$ cat src/rtl/gcd_xcel.sv
// gcd_xcel: iterative 16-bit GCD accelerator using Euclid's subtract/swap
// algorithm, with a small circular response FIFO so a new request can be
// accepted before earlier results are read.
// Optional feature: define GCD_CYCLE_COUNT_EN to add the cyc_cnt output, which
// reports how many CALC cycles the last completed computation took.
module gcd_xcel #(
  parameter int W          = 16,
  parameter int RESP_DEPTH = 2
) (
  input  logic           wb_clk_i,
  input  logic           wb_rst_i,
  input  logic           req_val,
  output logic           req_rdy,
  input  logic [2*W-1:0] req_msg,
  output logic           resp_val,
  input  logic           resp_rdy,
  output logic [W-1:0]   resp_msg
`ifdef GCD_CYCLE_COUNT_EN
  ,
  output logic [W-1:0]   cyc_cnt
`endif
);

  localparam int PW = (RESP_DEPTH > 1) ? $clog2(RESP_DEPTH) : 1;
  localparam logic [PW:0] DEPTH_C = RESP_DEPTH[PW:0];

  typedef enum logic [1:0] {
    IDLE = 2'd0,
    CALC = 2'd1,
    DONE = 2'd2
  } state_t;

  state_t        r_state;
  state_t        w_next_state;

  logic [W-1:0]  r_a;
  logic [W-1:0]  r_b;
  logic [W-1:0]  r_mem [RESP_DEPTH];
  logic [PW-1:0] r_wr_ptr;
  logic [PW-1:0] r_rd_ptr;
  logic [PW:0]   r_count;

  logic          w_req_fire;
  logic          w_pop;
  logic          w_push;
  logic          w_full;
  logic          w_a_lt_b;
  logic          w_b_zero;

  assign w_a_lt_b = (r_a < r_b);
  assign w_b_zero = (r_b == '0);
  assign w_full   = (r_count == DEPTH_C);

  // State register; reset aborts any computation in flight.
  always_ff @(posedge wb_clk_i or posedge wb_rst_i) begin
    if (wb_rst_i) r_state <= IDLE;
    else          r_state <= w_next_state;
  end

  // Next-state logic: accept, iterate until B reaches zero, then wait for FIFO space.
  always_comb begin
    w_next_state = r_state;
    case (r_state)
      IDLE:    if (w_req_fire) w_next_state = CALC;
      CALC:    if (!w_a_lt_b && w_b_zero) w_next_state = DONE;
      DONE:    if (w_push) w_next_state = IDLE;
      default: w_next_state = IDLE;
    endcase
  end

  // Output and handshake decode; a full FIFO still has space if it pops this cycle.
  always_comb begin
    req_rdy    = (r_state == IDLE);
    resp_val   = (r_count != '0);
    resp_msg   = r_mem[r_rd_ptr];
    w_req_fire = req_val && req_rdy;
    w_pop      = resp_val && resp_rdy;
    w_push     = (r_state == DONE) && (!w_full || w_pop);
  end

  // Operand registers: latch on accept, then one swap or subtract per CALC cycle.
  always_ff @(posedge wb_clk_i or posedge wb_rst_i) begin
    if (wb_rst_i) begin
      r_a <= '0;
      r_b <= '0;
    end else if (w_req_fire) begin
      r_a <= req_msg[2*W-1:W];
      r_b <= req_msg[W-1:0];
    end else if (r_state == CALC) begin
      if (w_a_lt_b) begin
        r_a <= r_b;
        r_b <= r_a;
      end else if (!w_b_zero) begin
        r_a <= r_a - r_b;
      end
    end
  end

  // Response FIFO: circular buffer; the result is A while the FSM sits in DONE.
  always_ff @(posedge wb_clk_i or posedge wb_rst_i) begin
    if (wb_rst_i) begin
      for (int i = 0; i < RESP_DEPTH; i++) r_mem[i] <= '0;
      r_wr_ptr <= '0;
      r_rd_ptr <= '0;
      r_count  <= '0;
    end else begin
      if (w_push) begin
        r_mem[r_wr_ptr] <= r_a;
        r_wr_ptr        <= r_wr_ptr + 1'b1;
      end
      if (w_pop) r_rd_ptr <= r_rd_ptr + 1'b1;
      case ({w_push, w_pop})
        2'b10:   r_count <= r_count + 1'b1;
        2'b01:   r_count <= r_count - 1'b1;
        default: r_count <= r_count;
      endcase
    end
  end

`ifdef GCD_CYCLE_COUNT_EN
  logic [W-1:0] r_calc_cnt;
  logic [W-1:0] w_cnt_inc;

  assign w_cnt_inc = (&r_calc_cnt) ? r_calc_cnt : (r_calc_cnt + 1'b1);

  // Saturating CALC-cycle counter; the total is published when entering DONE.
  always_ff @(posedge wb_clk_i or posedge wb_rst_i) begin
    if (wb_rst_i) begin
      r_calc_cnt <= '0;
      cyc_cnt    <= '0;
    end else if (w_req_fire) begin
      r_calc_cnt <= '0;
    end else if (r_state == CALC) begin
      r_calc_cnt <= w_cnt_inc;
      if (!w_a_lt_b && w_b_zero) cyc_cnt <= w_cnt_inc;
    end
  end
`endif

endmodule

$ cat config.mk
export PLATFORM = ihp-sg13g2
export DESIGN_NAME = gcd_xcel
export DESIGN_NICKNAME = d
export VERILOG_FILES = /design/src/rtl/gcd_xcel.sv
export SDC_FILE = /design/constraint.sdc
export NUM_CORES = 1
export LEC_CHECK = 0
export BUFFER_PORTS_ARGS = -buffer_cell sg13g2_buf_4
export CORE_MARGIN = 25
export CORE_UTILIZATION = 36
export DETAILED_ROUTE_END_ITERATION = 10
export SYNTH_ARGS = -nofsm -noshare
export SYNTH_HDL_FRONTEND = slang
export SYNTH_SLANG_ARGS = --single-unit
$ cat constraint.sdc
create_clock -name wb_clk_i -period 2.9 [get_ports wb_clk_i]
set_input_delay 0 -clock wb_clk_i [delete_from_list [all_inputs] [get_ports wb_clk_i]]
set_output_delay 0 -clock wb_clk_i [all_outputs]
set_load 0.02 [all_outputs]
==> out/results.txt <==
First-pass DRT Iterations -> 4
sequential fraction of the synthesis area -> 0.440
initial core utilization -> 0.370
placed cells -> 514
critical path buffer and inverter count -> 3
initial antenna violation count -> 0
share of layout cells above drive strength 1 -> 0.137
Worst Tran Pin Value -> 0.671 ns
final worst path period need -> 2.59 ns
Placeable Area -> 21,000 um2
total negative slack -> 0 ns
CTS root buffer -> buf_8
Ant. Diodes -> 0
Slew Limit Fails -> 0
Layout Nets -> 603
Via density -> 6.35
Clock Path Buffers -> 2
CP startpoint kind -> flop
DRC viols -> 0
n_taps -> 0
port bufs -> 53
max-cap violations -> 0
Worst Path Class, Setup -> reg2reg
largest net degree at the start of global routing -> 17
Die W -> 197 um
routability cong. -> 0.495
worst path cell trace -> inv_1 -> a221oi_1 -> o21ai_1 -> nor4_1 -> or4_2 -> a221oi_1 -> or3_1 -> a21oi_2 -> buf_1 -> buf_1 -> o21ai_1 -> a221oi_1 -> o21ai_1
CP top delay family -> compound AO/OA/AOI/OAI gates
DR WL Metal4 -> 544 um
vias in the first global route -> 3,760
postcts setup bufs -> 0
Metal2 wire length -> 8220 um
crit path capture type -> flop
Worst Path Arrival -> 2.77 ns
P&R area growth vs syn -> 25.4%
crit path max fanout -> 8
Routed Metal3 length -> 7040 um
Final WS setup -> 0.311 ns
Sink Count -> 70
Routed WL -> 15,800 um
RSZ-0062 raised after global routing -> no
setup violators final -> 0
Avg Inst Size Synth -> 16.6 um2
Final Power -> 5.30 mW
Worst R2R Path Depth -> 13
DIE AREA -> 38,900 um2
Worst EP required -> 3.08 ns
TritonCTS clock tree -> built
Yosys cell types -> 37
mux share of post-synthesis cell area -> 0.165
first-pass GRT wire length -> 24,800 um
Top Ports -> 54
largest family of logic cells by synthesized area -> simple AND/OR/NAND/NOR gates
Worst IR Drop VDD -> 6.19 mV
FP Rows -> 38
Ys Warns -> 1
Post-Layout Cell Count -> 575
clock skew -> 0.0112 ns
Mapped Nets -> 505
Final Hold Fails -> 0
Post-Synthesis Cells -> 469
CP max stage delay -> 0.27 ns
fmax -> 0.386 GHz
violated checks -> max-fanout violations
run status -> finished, violations left
Die Span Y -> 197 um
drt wl/cell -> 27.5 um
Critical Path Stages -> 13
CTS HTree Levels -> 4
Post-Place Worst Slack -> 0.344 ns
clk slew on worst S/H paths -> 0.03 ns
vias after detailed routing -> 3,652
Compound-Gate Fraction of Synth Area -> 0.128
simple-gate share of the synthesized area -> 0.174
Skew-Pair Late Insertion Delay -> 0.30 ns
Slew HR -> 0.732
Antenna Violating Nets Remaining -> 0
leakage power -> 777 nW
XOR/XNOR Fraction of Synth Area -> 0.0261
max-fanout violation count -> 1
post-route clock period utilization -> 0.893
Mapped Area -> 7790 um2
Hold Crit Class -> in2async
DR iter-0 viols -> 180
pwr dens -> 542 nW/um2
CTS Buf Count -> 17
CP max-delay cell -> a221oi_1
post-DP HPWL -> 12,400 um
Seq cells post-synth -> 70
GRT overflow -> 0
aggregate global-route resource usage -> 0.0561
-- cells by family after synthesis --
group / count (synthesis)
compound gates: 96
buf+inv: 64
flops: 70
xor+xnor: 14
mux: 71
simple gates: 154
-- synthesized netlist by cell type (all sizes together) --
library cell	number	share of area
a221oi	17	0.032
nor2b	14	0.017
and3	1	0.0016
xnor2	8	0.015
xor2	6	0.011
a22oi	5	0.0070
o21ai	43	0.050
or4	2	0.0040
nand3b	3	0.0049
nand2	36	0.034
or3	1	0.0016
and2	6	0.0070
nor4	6	0.0084
nand2b	18	0.022
nor2	33	0.031
buf	45	0.053
or2	3	0.0035
inv	19	0.013
nand4	4	0.0056
dfrbpq	70	0.44
and4	1	0.0019
mux2	71	0.17
nand3	11	0.013
a21oi	27	0.032
nor3	15	0.019
a21o	4	0.0068
-- where the power goes --
group	switching, mW	internal, mW
Sequential	0.233	1.71
Combinational	1.10	1.08
Clock	0.345	0.835
Total	1.67	3.63
-- state kept, by name (all words and copies together) (netlist names) --
signal and count:
r_a 16, r_b 16, r_count 2, r_mem 32, r_rd_ptr 1, r_state 2, r_wr_ptr 1
-- final cells by class --
| cell class | count | area, um2 |
|---|---|---|
| Clock inverter | 10 | 54.4 |
| Fill cell | 1233 | 11300 |
| Multi-Input combinational cell | 335 | 3840 |
| Inverter | 19 | 103 |
| Clock buffer | 17 | 749 |
| Sequential cell | 70 | 3430 |
| Timing Repair Buffer | 124 | 1590 |
-- worst reg2reg max path, stage delays in order (launching register included) --
cell and delay (ns):
dfrbpq_1 0.23, inv_1 0.11, a221oi_1 0.27, o21ai_1 0.19, nor4_1 0.25, or4_2 0.21, a221oi_1 0.08, or3_1 0.25
a21oi_2 0.15, buf_1 0.20, buf_1 0.21, o21ai_1 0.08, a221oi_1 0.16, o21ai_1 0.08
-- final timing paths --
kind | start | endpoint | slack [ns]
max in group asynchronous | wb_rst_i | r_b[13] | 2.07
min reg2reg | r_mem[14] | r_mem[14] | 0.29
min in group wb_clk_i | req_val | r_a[14] | 0.12
max | r_a[2] | r_a[3] | 0.31
max reg2reg | r_a[2] | r_a[3] | 0.31
min | wb_rst_i | r_a[0] | 0.04
-- cell usage in the layout, fill, tap and decap left out, drive strengths merged --
cell           n
nor2b         14
and4           1
and3           1
dlygate4sd3   34
a21oi         27
nor2          33
or4            2
nand3         11
nor4           6
nand2         36
mux2          71
o21ai         43
xor2           6
nand4          4
xnor2          8
nor3          15
and2           6
inv           29
buf          107
nand2b        18
dfrbpq        70
nand3b         3
a221oi        17
a22oi          5
or3            1
a21o           4
or2            3
-- per-stage QoR --
stage               utilization  instance area [um2]  hold WS [ns]
floorplan                     -                 7790        0.0956
global placement          0.400                 8410         0.162
detailed placement        0.400                 8410         0.163
CTS                       0.465                 9770        0.0424
global route              0.465                 9770        0.0103
finish                    0.465                 9770        0.0381
-- timing repair --
action,in CTS,in global routing
endpoints found under the hold margin,36,0
hold buffers,34,0
setup endpoints to repair,0,0
resized for setup,0,0
-- per-layer routing --
layer / GRT usage / share of wire
Metal2: 0.139 / 0.52
Metal3: 0.0892 / 0.45
Metal5: 0 / 0
Metal4: 0.00159 / 0.034
Power figures use the tool's default switching activity.
